--- src/rtl/buffer_8bit_to_10bit_if.sv ---
// Byte-in / 10-bit-word-out bus for the receive-side 8b->10b unpacker.
interface buffer_8bit_to_10bit_if;
   localparam int unsigned BYTE_W = 8;
   localparam int unsigned WORD_W = 10;
   localparam int unsigned CNT_W  = 8;

   logic [BYTE_W-1:0] data_in;
   logic              align;
   logic [WORD_W-1:0] data_out;
   logic              valid;
   logic              locked;
   logic              align_err;
   logic [CNT_W-1:0]  align_err_cnt;

   modport master (
      output data_in, align,
      input  data_out, valid, locked, align_err, align_err_cnt
   );

   modport slave (
      input  data_in, align,
      output data_out, valid, locked, align_err, align_err_cnt
   );
endinterface

--- src/rtl/buffer_8bit_to_10bit.sv ---
// Receive unpacker: rebuilds 10-bit words from a gapless byte stream (5 bytes = 4 words).
// Optional misalignment checker enabled by defining BUFFER_8TO10_ALIGN_CHECK_EN.
module buffer_8bit_to_10bit #(
   parameter int unsigned OUT_PIPE = 0
) (
   input logic                   clk,
   input logic                   rst_n,
   buffer_8bit_to_10bit_if.slave bus
);
   localparam int unsigned BYTE_W  = 8;
   localparam int unsigned WORD_W  = 10;
   localparam int unsigned PH_W    = 3;
   localparam int unsigned CNT_W   = 8;
   localparam int unsigned LAST_PH = 4;
   localparam int unsigned DEPTH   = OUT_PIPE + 1;

   typedef enum logic {
      ST_UNLOCKED = 1'b0,
      ST_LOCKED   = 1'b1
   } state_t;

   state_t            state;
   logic [PH_W-1:0]   ph;
   logic [BYTE_W-1:0] in_byte;
   logic [BYTE_W-1:0] prev_byte;
   logic              in_align;

   logic              lock_c;
   logic              emit_c;
   logic [PH_W-1:0]   cur_ph_c;
   logic [PH_W-1:0]   ph_nxt_c;
   logic [WORD_W-1:0] word_c;

   logic [WORD_W-1:0] word_s2;
   logic              valid_s2;
   logic              locked_s2;

   logic [WORD_W-1:0] data_pl   [DEPTH];
   logic              valid_pl  [DEPTH];
   logic              locked_pl [DEPTH];

   // Registered input stage
   always_ff @(posedge clk or negedge rst_n) begin
      if (!rst_n) begin
         in_byte  <= '0;
         in_align <= 1'b0;
      end else begin
         in_byte  <= bus.data_in;
         in_align <= bus.align;
      end
   end

   // Phase of the byte in the input stage and the word it completes
   always_comb begin
      lock_c   = (state == ST_LOCKED) || in_align;
      cur_ph_c = in_align ? '0 : ph;
      emit_c   = lock_c && (cur_ph_c != '0);
      ph_nxt_c = (cur_ph_c == PH_W'(LAST_PH)) ? '0 : cur_ph_c + PH_W'(1);
      word_c   = '0;
      case (cur_ph_c)
         PH_W'(1): word_c = {in_byte[1:0], prev_byte};
         PH_W'(2): word_c = {in_byte[3:0], prev_byte[7:2]};
         PH_W'(3): word_c = {in_byte[5:0], prev_byte[7:4]};
         PH_W'(4): word_c = {in_byte,      prev_byte[7:6]};
         default:  word_c = '0;
      endcase
   end

   // Lock state, phase counter and byte history
   always_ff @(posedge clk or negedge rst_n) begin
      if (!rst_n) begin
         state     <= ST_UNLOCKED;
         ph        <= '0;
         prev_byte <= '0;
      end else begin
         if (lock_c) begin
            state <= ST_LOCKED;
         end
         ph        <= lock_c ? ph_nxt_c : '0;
         prev_byte <= in_byte;
      end
   end

   // Word assembly register; holds the last word between valids
   always_ff @(posedge clk or negedge rst_n) begin
      if (!rst_n) begin
         word_s2   <= '0;
         valid_s2  <= 1'b0;
         locked_s2 <= 1'b0;
      end else begin
         if (emit_c) begin
            word_s2 <= word_c;
         end
         valid_s2  <= emit_c;
         locked_s2 <= lock_c;
      end
   end

   // Output register plus OUT_PIPE retiming stages
   always_ff @(posedge clk or negedge rst_n) begin
      if (!rst_n) begin
         for (int unsigned i = 0; i < DEPTH; i++) begin
            data_pl[i]   <= '0;
            valid_pl[i]  <= 1'b0;
            locked_pl[i] <= 1'b0;
         end
      end else begin
         data_pl[0]   <= word_s2;
         valid_pl[0]  <= valid_s2;
         locked_pl[0] <= locked_s2;
         for (int unsigned i = 1; i < DEPTH; i++) begin
            data_pl[i]   <= data_pl[i-1];
            valid_pl[i]  <= valid_pl[i-1];
            locked_pl[i] <= locked_pl[i-1];
         end
      end
   end

   assign bus.data_out = data_pl[DEPTH-1];
   assign bus.valid    = valid_pl[DEPTH-1];
   assign bus.locked   = locked_pl[DEPTH-1];

`ifdef BUFFER_8TO10_ALIGN_CHECK_EN
   logic             err_c;
   logic             err_s2;
   logic             err_tail_c;
   logic             err_pl [DEPTH];
   logic [CNT_W-1:0] err_cnt;

   // Align arriving while locked but off the group boundary
   assign err_c = in_align && (state == ST_LOCKED) && (ph != '0);

   generate
      if (DEPTH == 1) begin : g_tail_s2
         assign err_tail_c = err_s2;
      end else begin : g_tail_pl
         assign err_tail_c = err_pl[DEPTH-2];
      end
   endgenerate

   // Pulse follows its byte down the pipe; counter steps with the pulse
   always_ff @(posedge clk or negedge rst_n) begin
      if (!rst_n) begin
         err_s2  <= 1'b0;
         err_cnt <= '0;
         for (int unsigned i = 0; i < DEPTH; i++) begin
            err_pl[i] <= 1'b0;
         end
      end else begin
         err_s2    <= err_c;
         err_pl[0] <= err_s2;
         for (int unsigned i = 1; i < DEPTH; i++) begin
            err_pl[i] <= err_pl[i-1];
         end
         if (err_tail_c && (err_cnt != '1)) begin
            err_cnt <= err_cnt + CNT_W'(1);
         end
      end
   end

   assign bus.align_err     = err_pl[DEPTH-1];
   assign bus.align_err_cnt = err_cnt;
`else
   assign bus.align_err     = 1'b0;
   assign bus.align_err_cnt = '0;
`endif

endmodule

--- src/flat_wrapper.sv ---
// flat-port wrapper written by rule: the top's interface ports become plain ports
module buffer_8bit_to_10bit_flat 
#(
   parameter int unsigned OUT_PIPE = 0
)
  (clk, rst_n, bus_data_in, bus_align, bus_data_out, bus_valid, bus_locked, bus_align_err, bus_align_err_cnt);
  buffer_8bit_to_10bit_if bus_i ();
  input logic clk;
  input logic rst_n;
  input wire logic [$bits(bus_i.data_in)-1:0] bus_data_in;
  input wire logic [$bits(bus_i.align)-1:0] bus_align;
  output wire logic [$bits(bus_i.data_out)-1:0] bus_data_out;
  output wire logic [$bits(bus_i.valid)-1:0] bus_valid;
  output wire logic [$bits(bus_i.locked)-1:0] bus_locked;
  output wire logic [$bits(bus_i.align_err)-1:0] bus_align_err;
  output wire logic [$bits(bus_i.align_err_cnt)-1:0] bus_align_err_cnt;
  assign bus_i.data_in = bus_data_in;
  assign bus_i.align = bus_align;
  assign bus_data_out = bus_i.data_out;
  assign bus_valid = bus_i.valid;
  assign bus_locked = bus_i.locked;
  assign bus_align_err = bus_i.align_err;
  assign bus_align_err_cnt = bus_i.align_err_cnt;
  buffer_8bit_to_10bit #(.OUT_PIPE(OUT_PIPE)) u_core (.clk(clk), .rst_n(rst_n), .bus(bus_i));
endmodule
--- config.mk ---
export PLATFORM = ihp-sg13g2
export DESIGN_NAME = buffer_8bit_to_10bit_flat
export DESIGN_NICKNAME = d
export VERILOG_FILES = /design/src/rtl/buffer_8bit_to_10bit_if.sv /design/src/rtl/buffer_8bit_to_10bit.sv /design/src/flat_wrapper.sv
export SDC_FILE = /design/constraint.sdc
export NUM_CORES = 1
export LEC_CHECK = 0
export ABC_AREA = 1
export BUFFER_PORTS_ARGS = -buffer_cell sg13g2_buf_2
export CAP_MARGIN = 20
export CORE_MARGIN = 35
export CORE_UTILIZATION = 40
export CTS_CLUSTER_DIAMETER = 100
export DETAILED_ROUTE_END_ITERATION = 10
export GPL_TIMING_DRIVEN = 0
export SYNTH_ARGS = -nofsm -noshare
export SYNTH_HDL_FRONTEND = slang
export SYNTH_SLANG_ARGS = --single-unit
--- constraint.sdc ---
create_clock -name clk -period 2 [get_ports clk]
set_input_delay 0.2 -clock clk [delete_from_list [all_inputs] [get_ports clk]]
set_output_delay 0.2 -clock clk [all_outputs]
set_load 0.01 [all_outputs]
* Yosys cells after proc, flatten, opt, wreduce, memory -nomap -nowiden
Index checks and enable logic that the tools add are counted.
Operators by class: $add $sub $neg 1, equality and inequality tests 4, mux-type cells 4, reduce and logical (&&, ||, !) cells 3
Operators with widths (number):
- 10-bit one-hot mux with 4 select lines | 1
- 3-bit two-way mux | 3
- 3-bit by 2-bit equality test with 1-bit output (second input constant) | 2
- 3-bit by 1-bit adder with 3-bit output (second input constant) | 1
- 3-bit by 1-bit equality test with 1-bit output (second input constant) | 1
- 3-bit equality test (second input constant) | 1
- 3-bit nonzero test | 1
- 1-bit logical AND | 1
- 1-bit logical OR | 1
Storage, ports and cells: register bits after elaboration 45, output and inout bits 21

* Longest topological paths before layout
Gate-level depths: netlist of the first run.
depth after elaboration 4, gate-level depth with buffers 10, depth with buffers taken out 8

* Least setup slack after synthesis of the first run
No wires, ideal clock.
kind reg-to-reg, start reg u_core.ph[2], end reg u_core.word_s2[4], setup time 0.118 ns, arrival time 0.784 ns, required time 1.882 ns, setup slack 1.098 ns, stages on the path, launching flop included 9, path buffers 1, period minus slack after synthesis 0.902 ns, cell sequence dfrbpq_1 inv_2 nor2_2 inv_2 a21oi_2 buf_8 nand2_1 nor2_1 nor2b_1
On the way: word-level cells in the longest chain between the ends 3, elaborated cells between the ends (all ways) 8, classes of those cells eq/ne (4); mux (2); reduce/logical (2)
Ends and longest elaborated chain:
- start: declaration | line buffer_8bit_to_10bit.sv:23 | logic [PH_W-1:0] ph;
- start signal: assignment | line buffer_8bit_to_10bit.sv:79 | ph <= lock_c ? ph_nxt_c : '0;
- 3-bit two-way mux | line buffer_8bit_to_10bit.sv:56 | cur_ph_c = in_align ? '0 : ph;
- 3-bit nonzero test | line buffer_8bit_to_10bit.sv:57 | emit_c = lock_c && (cur_ph_c != '0);
- 1-bit logical AND | line buffer_8bit_to_10bit.sv:57
- named net u_core.emit_c | line buffer_8bit_to_10bit.sv:29 | logic emit_c;
- end signal: assignment | line buffer_8bit_to_10bit.sv:92 | word_s2 <= word_c;
- end: declaration | line buffer_8bit_to_10bit.sv:34 | logic [WORD_W-1:0] word_s2;
The timed path passes the listed nets, and every way through them passes these cells. A chain may end at the register's enable or synchronous reset.

* Worst setup path after layout of the first run
start reg u_core.ph[2], end reg u_core.word_s2[1]
Same word-level chain as after synthesis.

==> impl_summary.txt, run 1 <==
----------------------------------------------------
[Logic synthesis]
  Post-Syn Instances ... 178
  Proportion of synthesized chip area in sequential cells ... 0.655
  Share of the synthesized area in compound gates (AO/OA/AOI/OAI) ... 0.00970
  Syn Area/Cell ... 18.9 sq um
  Synth top area cells ... dfrbpq_1, nand3_1, nand2_1, nor2_1, nand2b_1
  Cell area after technology mapping ... 3370 sq um
  Synth unique cells ... 20
  Post-synth top cells ... dfrbpq_1, nand3_1, nand2_1
  Library cell with the highest instance count after synthesis ... dfrbpq_1
  Yosys Warn Count ... 1
  Synth top area share ... 0.655
  Dominant cell type by area after synthesis ... dfrbpq_1
  Basic-gate share of the synthesized area counting and, or, nand and nor cells ... 0.274
  Number of synthesized register bits ... 45
  Xor and xnor area share after synthesis ... 0
  Post-synth top flop ... dfrbpq_1
  Dominant combinational cell family by area after synthesis ... simple AND/OR/NAND/NOR gates
  Multiplexer share of the synthesized area ... 0

[Clock tree]
  CTS Buf Count ... 9
  Source-to-sink clock delay at the later pin of the worst-skew pair ... 0.23 ns
  Cts-stage hold buffer count ... 0
  Clock root buffer ... buf_4
  Resize count post-CTS ... 0
  CTS tree ... built
  Post CTS Setup Buffer Count ... 0
  Number of H-tree levels ... 3
  Clock-pin transition on the worst setup and hold timing paths ... 0.04 ns
  Clock tree buffer depth ... 2
  Number of clock sinks ... 45

[Critical path]
  Crit-path leading delay family ... buffers and inverters
  Worst path required time ... 2.11 ns
  Highest fanout seen on the critical path ... 8
  Critical path arrival ... 1.37 ns
  CP dominant cell by count ... inv_2
  Startpoint-to-endpoint class of the critical path ... reg -> reg
  Critical Path Slowest Stage Cell ... dfrbpq_1
  CP Launch Type ... flip-flop
  Largest stage delay on the critical path ... 0.22 ns
  Cell breakdown of the critical path ... inv_2 > nor2_2 > inv_2 > a21oi_2 > buf_8 > buf_1 > nand2_1 > nor2_1 > nor2b_1
  CP Buf/Inv Count ... 4
  R2R setup slack ... 0.74 ns
  Critical path endpoint category ... flip-flop

[Global route]
  Aggregate global-route resource usage ... 0.0310
  Initial antenna violation count ... 0
  Wire length of the first global-routing pass ... 8700 um
  Via count of the first global-routing pass ... 1349
  Grt total ovfl ... 0
  Pin count of the biggest net entering global routing ... 9

[Power]
  Fraction of power consumed by the clock network ... 0.170
  Max rail drop VDD ... 4.58 mV
  Power per Cell Area ... 523 nW/um^2
  Relative contribution of sequential cells to total power ... 0.696
  Total leakage power ... 0.275 uW
  Psw ... 351 uW
  Net switching share of the total power ... 0.173
  Cell-internal power ... 1680 uW
  Logic pwr share ... 0.134
  Total power draw ... 2030 uW

[Floorplanning]
  Inserted tap cell count ... 0
  Count of boundary I/O pins ... 32
  # rows ... 23
  Die Outline Area ... 26200 sq um
  Starting Density ... 0.422
  Total core area ... 7970 sq um
  Vertical die dimension ... 162 um
  Die Width ... 162 um

[Job]
  Number of maximum-capacitance constraint violations ... 0

[STA]
  Final Max Tran Viols ... 0
  Max_slew headroom ... 0.906
  Least-Margin Pin Slew ... 0.237 ns
  Shortest clock period the worst path allows after layout ... 1.26 ns
  Number of endpoints with negative hold slack in the final report ... 0
  Setup violators final ... 0
  Share of the clock period used by the worst path ... 0.630
  Setup repair after global routing missed its margin ... no
  Post-Route Setup TNS ... 0 ns
  FMAX ... 0.793 GHz
  Pins over their fanout limit ... 0
  Setup clock skew after layout ... 0.00449 ns

[Place]
  Weighted congestion reported at the end of routability-driven placement ... 0.495
  Count of buffers inserted at the top-level ports ... 22
  HPWL after DPL ... 4450 um

[Route]
  Routed WL per cell ... 24.1 um
  Remaining design rule violation count ... 0
  Post-detailed-route count of antenna-violating nets ... 0
  Routed vias/inst ... 5.68
  Final wirelength ... 5670 um
  Number of iterations in the first detailed-routing pass ... 4
  Initial drt markers ... 79
  Total number of vias ... 1335

[Status]
  Result of the run ... completed

[Cells and area]
  Share of cells above drive strength 1 ... 0.191
  Area Growth Syn to Fin ... 15.3%
  Filler cell count in the final layout ... 463
  Number of antenna diodes ... 0
  Net count, final ... 245

[Worst hold path]
  HP Class ... in -> reg

----------------------------------------------------
cell usage in the layout, fill, tap and decap left out:
cell	netlist	routed
nor3_1	3	3
buf_8	2	2
a21oi_2	1	1
buf_4	0	9
inv_2	3	3
nor3_2	2	2
inv_1	6	9
buf_2	2	24
nand3_1	32	32
a21oi_1	1	1
buf_1	11	26
and2_1	1	1
nor2b_1	10	10
dfrbpq_1	45	45
nand2_1	23	23
nand4_1	7	7
nor2_2	4	4
nor2_1	13	13
nand2b_1	10	10
o21ai_1	1	1
tielo	1	9
registers in the layout (all words and copies together), names as in the netlist:
register / flops
u_core.ph: 3
u_core.locked_s2: 1
u_core.state: 1
u_core.bus.valid: 1
u_core.in_byte: 8
u_core.valid_s2: 1
u_core.prev_byte: 8
u_core.bus.data_out: 10
u_core.bus.locked: 1
u_core.word_s2: 10
u_core.in_align: 1
worst reg2reg max path: cells and delay by family (launching register included):
family / cells / stage delay [ns]
compound gates: 1 / 0.12
simple gates: 4 / 0.38
buf+inv: 4 / 0.42
flops: 1 / 0.22
stage by stage:
stage / worst slack, ns / std cells / util / hold slack [ns] / area (sq um)
2_1_floorplan: 1.10 / 186 / - / 0.184 / 3420
3_3_place_gp: 0.969 / 208 / 0.455 / 0.185 / 3620
3_5_place_dp: 0.766 / 223 / 0.468 / 0.184 / 3730
4_1_cts: 0.749 / 235 / 0.487 / 0.0451 / 3880
5_1_grt: 0.633 / 235 / 0.487 / 0.0245 / 3880
6_report: 0.740 / 235 / 0.487 / 0.0558 / 3880
worst paths after layout:
path / start / endpoint / cells after the start
max in group asynchronous: rst_n / u_core.in_byte[5] / 3
worst min register to register: u_core.valid_s2 / u_core.bus.valid / 0
worst max register to register: u_core.ph[2] / u_core.word_s2[1] / 9
worst min-delay path: bus_align / u_core.in_align / 1
worst max-delay path: u_core.ph[2] / u_core.word_s2[1] / 9
min in group asynchronous: rst_n / u_core.word_s2[8] / 2
power groups by stage:
stage | Sequential (uW) | Clock [uW] | Combinational [uW]
after floorplan | 1430 | 0 | 149
after global placement | 1420 | 0 | 259
after detailed placement | 1430 | 0 | 276
after CTS | 1410 | 361 | 277
after global routing | 1420 | 393 | 304
final | 1410 | 346 | 271
area by class of cell:
class / count / area [sq um] / area share
plain buffers: 15 / 145 / 0.0374
clock buffers: 9 / 131 / 0.0337
clock inverters: 3 / 16.3 / 0.00421
inverters: 9 / 54.4 / 0.0140
multi-input cells: 108 / 954 / 0.246
flip-flops and latches: 45 / 2200 / 0.568
tie cells: 9 / 65.3 / 0.0168
repair buffers: 37 / 308 / 0.0795
routing by layer:
metal   up-vias  GRT usage  wire [um]
Metal5        -          0          0
Metal1      714          -          -
Metal3       35     0.0519       2630
Metal2      586     0.0743       2890
Metal4        0          0        141
cells by family after synthesis:
group,Yosys count
flops,45
simple gates,105
buf+inv,24
other cells,1
compound gates,3
No activity file was read; power rests on OpenSTA's default activity.
==> run 2, diff against run 1 <==
clock period = 1.2 ns   (was 2 ns; I/O delays follow)
==> run 2 against run 1 <==
Effect of this change: setup slack worse by 0.64 ns; power is 68% higher; largest cell class unchanged; die area stayed put; first-iteration DRC count is 19% lower; clock skew hardly changed; sequential cell count stayed put; hold slack better by 0.14 ns; non-clock buffer count is 11 higher; highest routed layer unchanged; wire length is 1.2% higher.
==> impl_summary.txt, run 2 (same netlist as run 1, synthesis figures left out) <==
----------------------------------------------------
[Status]
  Result of the run ... completed

[STA]
  Post-Route Setup TNS ... 0 ns
  Share of the clock period used by the worst path ... 0.915
  Final Max Tran Viols ... 0
  FMAX ... 0.911 GHz
  Setup clock skew after layout ... 0.00449 ns
  Worst Slack Setup Final ... 0.103 ns
  Max_slew headroom ... 0.906
  Setup repair after global routing missed its margin ... no
  Shortest clock period the worst path allows after layout ... 1.10 ns
  Least-Margin Pin Slew ... 0.237 ns
  Number of endpoints with negative hold slack in the final report ... 0
  Worst-case hold slack ... 0.195 ns
  Setup violators final ... 0
  Pins over their fanout limit ... 0

[Cells and area]
  Commonest cells after routing, fill and taps aside ... dfrbpq_1, nand3_1, buf_2
  Final design area excluding fillers ... 4050 sq um
  Area Growth Syn to Fin ... 20.3%
  Most common library cell in the layout ignoring fill and taps ... dfrbpq_1
  Share of cells above drive strength 1 ... 0.203
  Finished Layout Cells ... 246
  Number of antenna diodes ... 0
  Filler cell count in the final layout ... 452
  Net count, final ... 256

[Route]
  Routed vias/inst ... 5.56
  Routed WL per cell ... 23.3 um
  Initial drt markers ... 64
  Final wirelength ... 5730 um
  Number of iterations in the first detailed-routing pass ... 4
  Post-detailed-route count of antenna-violating nets ... 0
  Remaining design rule violation count ... 0
  Total number of vias ... 1368

[Job]
  Number of maximum-capacitance constraint violations ... 0

[Global route]
  Metal2 global-route usage ... 0.0756
  Aggregate global-route resource usage ... 0.0311
  Routing layer with the top usage in global route ... Metal2
  Grt total ovfl ... 0
  Pin count of the biggest net entering global routing ... 9
  Wire length of the first global-routing pass ... 8780 um
  Metal3 GRT Util ... 0.0511
  Initial antenna violation count ... 0
  Metal4 usage ... 0
  Via count of the first global-routing pass ... 1364

[Floorplanning]
  Die Outline Area ... 26200 sq um
  Inserted tap cell count ... 0
  Starting Density ... 0.422
  Die Width ... 162 um
  Count of boundary I/O pins ... 32
  # rows ... 23
  Total core area ... 7970 sq um
  Vertical die dimension ... 162 um

[Critical path]
  R2R setup slack ... 0.10 ns
  Worst path required time ... 1.31 ns
  Worst reg2reg path depth ... 8
  Startpoint-to-endpoint class of the critical path ... reg -> reg
  Reg2reg start ... u_core.ph[1]
  Reg-to-Reg End ... u_core.word_s2[2]
  Highest fanout seen on the critical path ... 8
  Critical path endpoint category ... flip-flop
  Critical path arrival ... 1.20 ns
  CP Launch Type ... flip-flop

[Clock tree]
  Source-to-sink clock delay at the later pin of the worst-skew pair ... 0.23 ns
  Clock root buffer ... buf_4
  Number of H-tree levels ... 3
  Clock tree buffer depth ... 2
  Clock-pin transition on the worst setup and hold timing paths ... 0.04 ns
  Number of clock sinks ... 45
  CTS Buf Count ... 9
  CTS tree ... built

[Worst hold path]
  Worst hold path stage count ... 0
  HP Class ... reg -> reg
  Worst min-delay path startpoint ... u_core.valid_s2
  Min-Delay Endpoint ... u_core.bus.valid

[Place]
  HPWL after DPL ... 4450 um
  Worst slack at placement ... -0.0344 ns
  Weighted congestion reported at the end of routability-driven placement ... 0.495
  Count of buffers inserted at the top-level ports ... 22
  Placed cell area ... 3730 sq um
  Instance count after placement with tap cells included ... 223

[Power]
  Power per Cell Area ... 841 nW/um^2
  Total leakage power ... 0.268 uW
  Max rail drop VDD ... 5.76 mV

----------------------------------------------------
run 2: cell count changes in the layout (fill, tap and decap cells not counted):
cell           previous run  this run
dlygate4sd3_1             0         9
buf_2                    24        29
buf_1                    26        23
run 2: critical path: stages (launching register included):
cell      delay, ns
dfrbpq_1       0.19
buf_2          0.09
buf_2          0.12
nor3_2         0.13
buf_2          0.16
nand3_1        0.11
nand3_1        0.07
nor2_1         0.04
nor2b_1        0.04
run 2: how the worst max path moves through the flow:
| stage | start | end | cells after the start |
|---|---|---|---|
| 3_5_place_dp | u_core.ph[2] | u_core.word_s2[1] | 9 |
| 4_1_cts | u_core.in_align | u_core.word_s2[1] | 10 |
| 2_1_floorplan | u_core.ph[2] | u_core.word_s2[4] | 8 |
| 3_3_place_gp | u_core.ph[2] | u_core.word_s2[3] | 8 |
| 5_1_grt | u_core.in_align | u_core.word_s2[1] | 10 |
| 6_report | u_core.ph[1] | u_core.word_s2[2] | 8 |
run 2: area by class of cell:
| cell class | count | area, sq um | area share |
|---|---|---|---|
| buffer | 15 | 145 | 0.0358 |
| clock buffer | 9 | 131 | 0.0323 |
| clock inverter | 3 | 16.3 | 0.00403 |
| inverter | 9 | 54.4 | 0.0134 |
| multi-input combinational | 108 | 954 | 0.236 |
| sequential | 45 | 2200 | 0.544 |
| tie | 9 | 65.3 | 0.0161 |
| timing repair buffer | 48 | 479 | 0.118 |
run 2: timing repair:
item / 4_1_cts / 5_1_grt
pin swaps: 1 / 1
endpoints found under the setup margin: 8 / 10
hold endpoints to repair: 9 / 0
gates resized for setup: 0 / 5
setup buffers: 1 / 1
hold buffers: 9 / 0
run 2: metal layers:
layer | wire [um] | up-vias
Metal1 | - | 733
Metal2 | 2860 | 585
Metal3 | 2650 | 50
Metal4 | 228 | 0
Metal5 | 0 | -
run 2: metrics by stage:
stage	utilization	total power (uW)
floorplan	-	2640
global placement	0.455	2800
detailed placement	0.468	2840
CTS	0.506	3440
global route	0.508	3560
finish	0.508	3410
run 2: power breakdown:
part	switching (uW)	internal (uW)	total, uW
Sequential	54.3	2300	2350
Clock	292	282	575
Combinational	240	237	477
Total	587	2820	3410
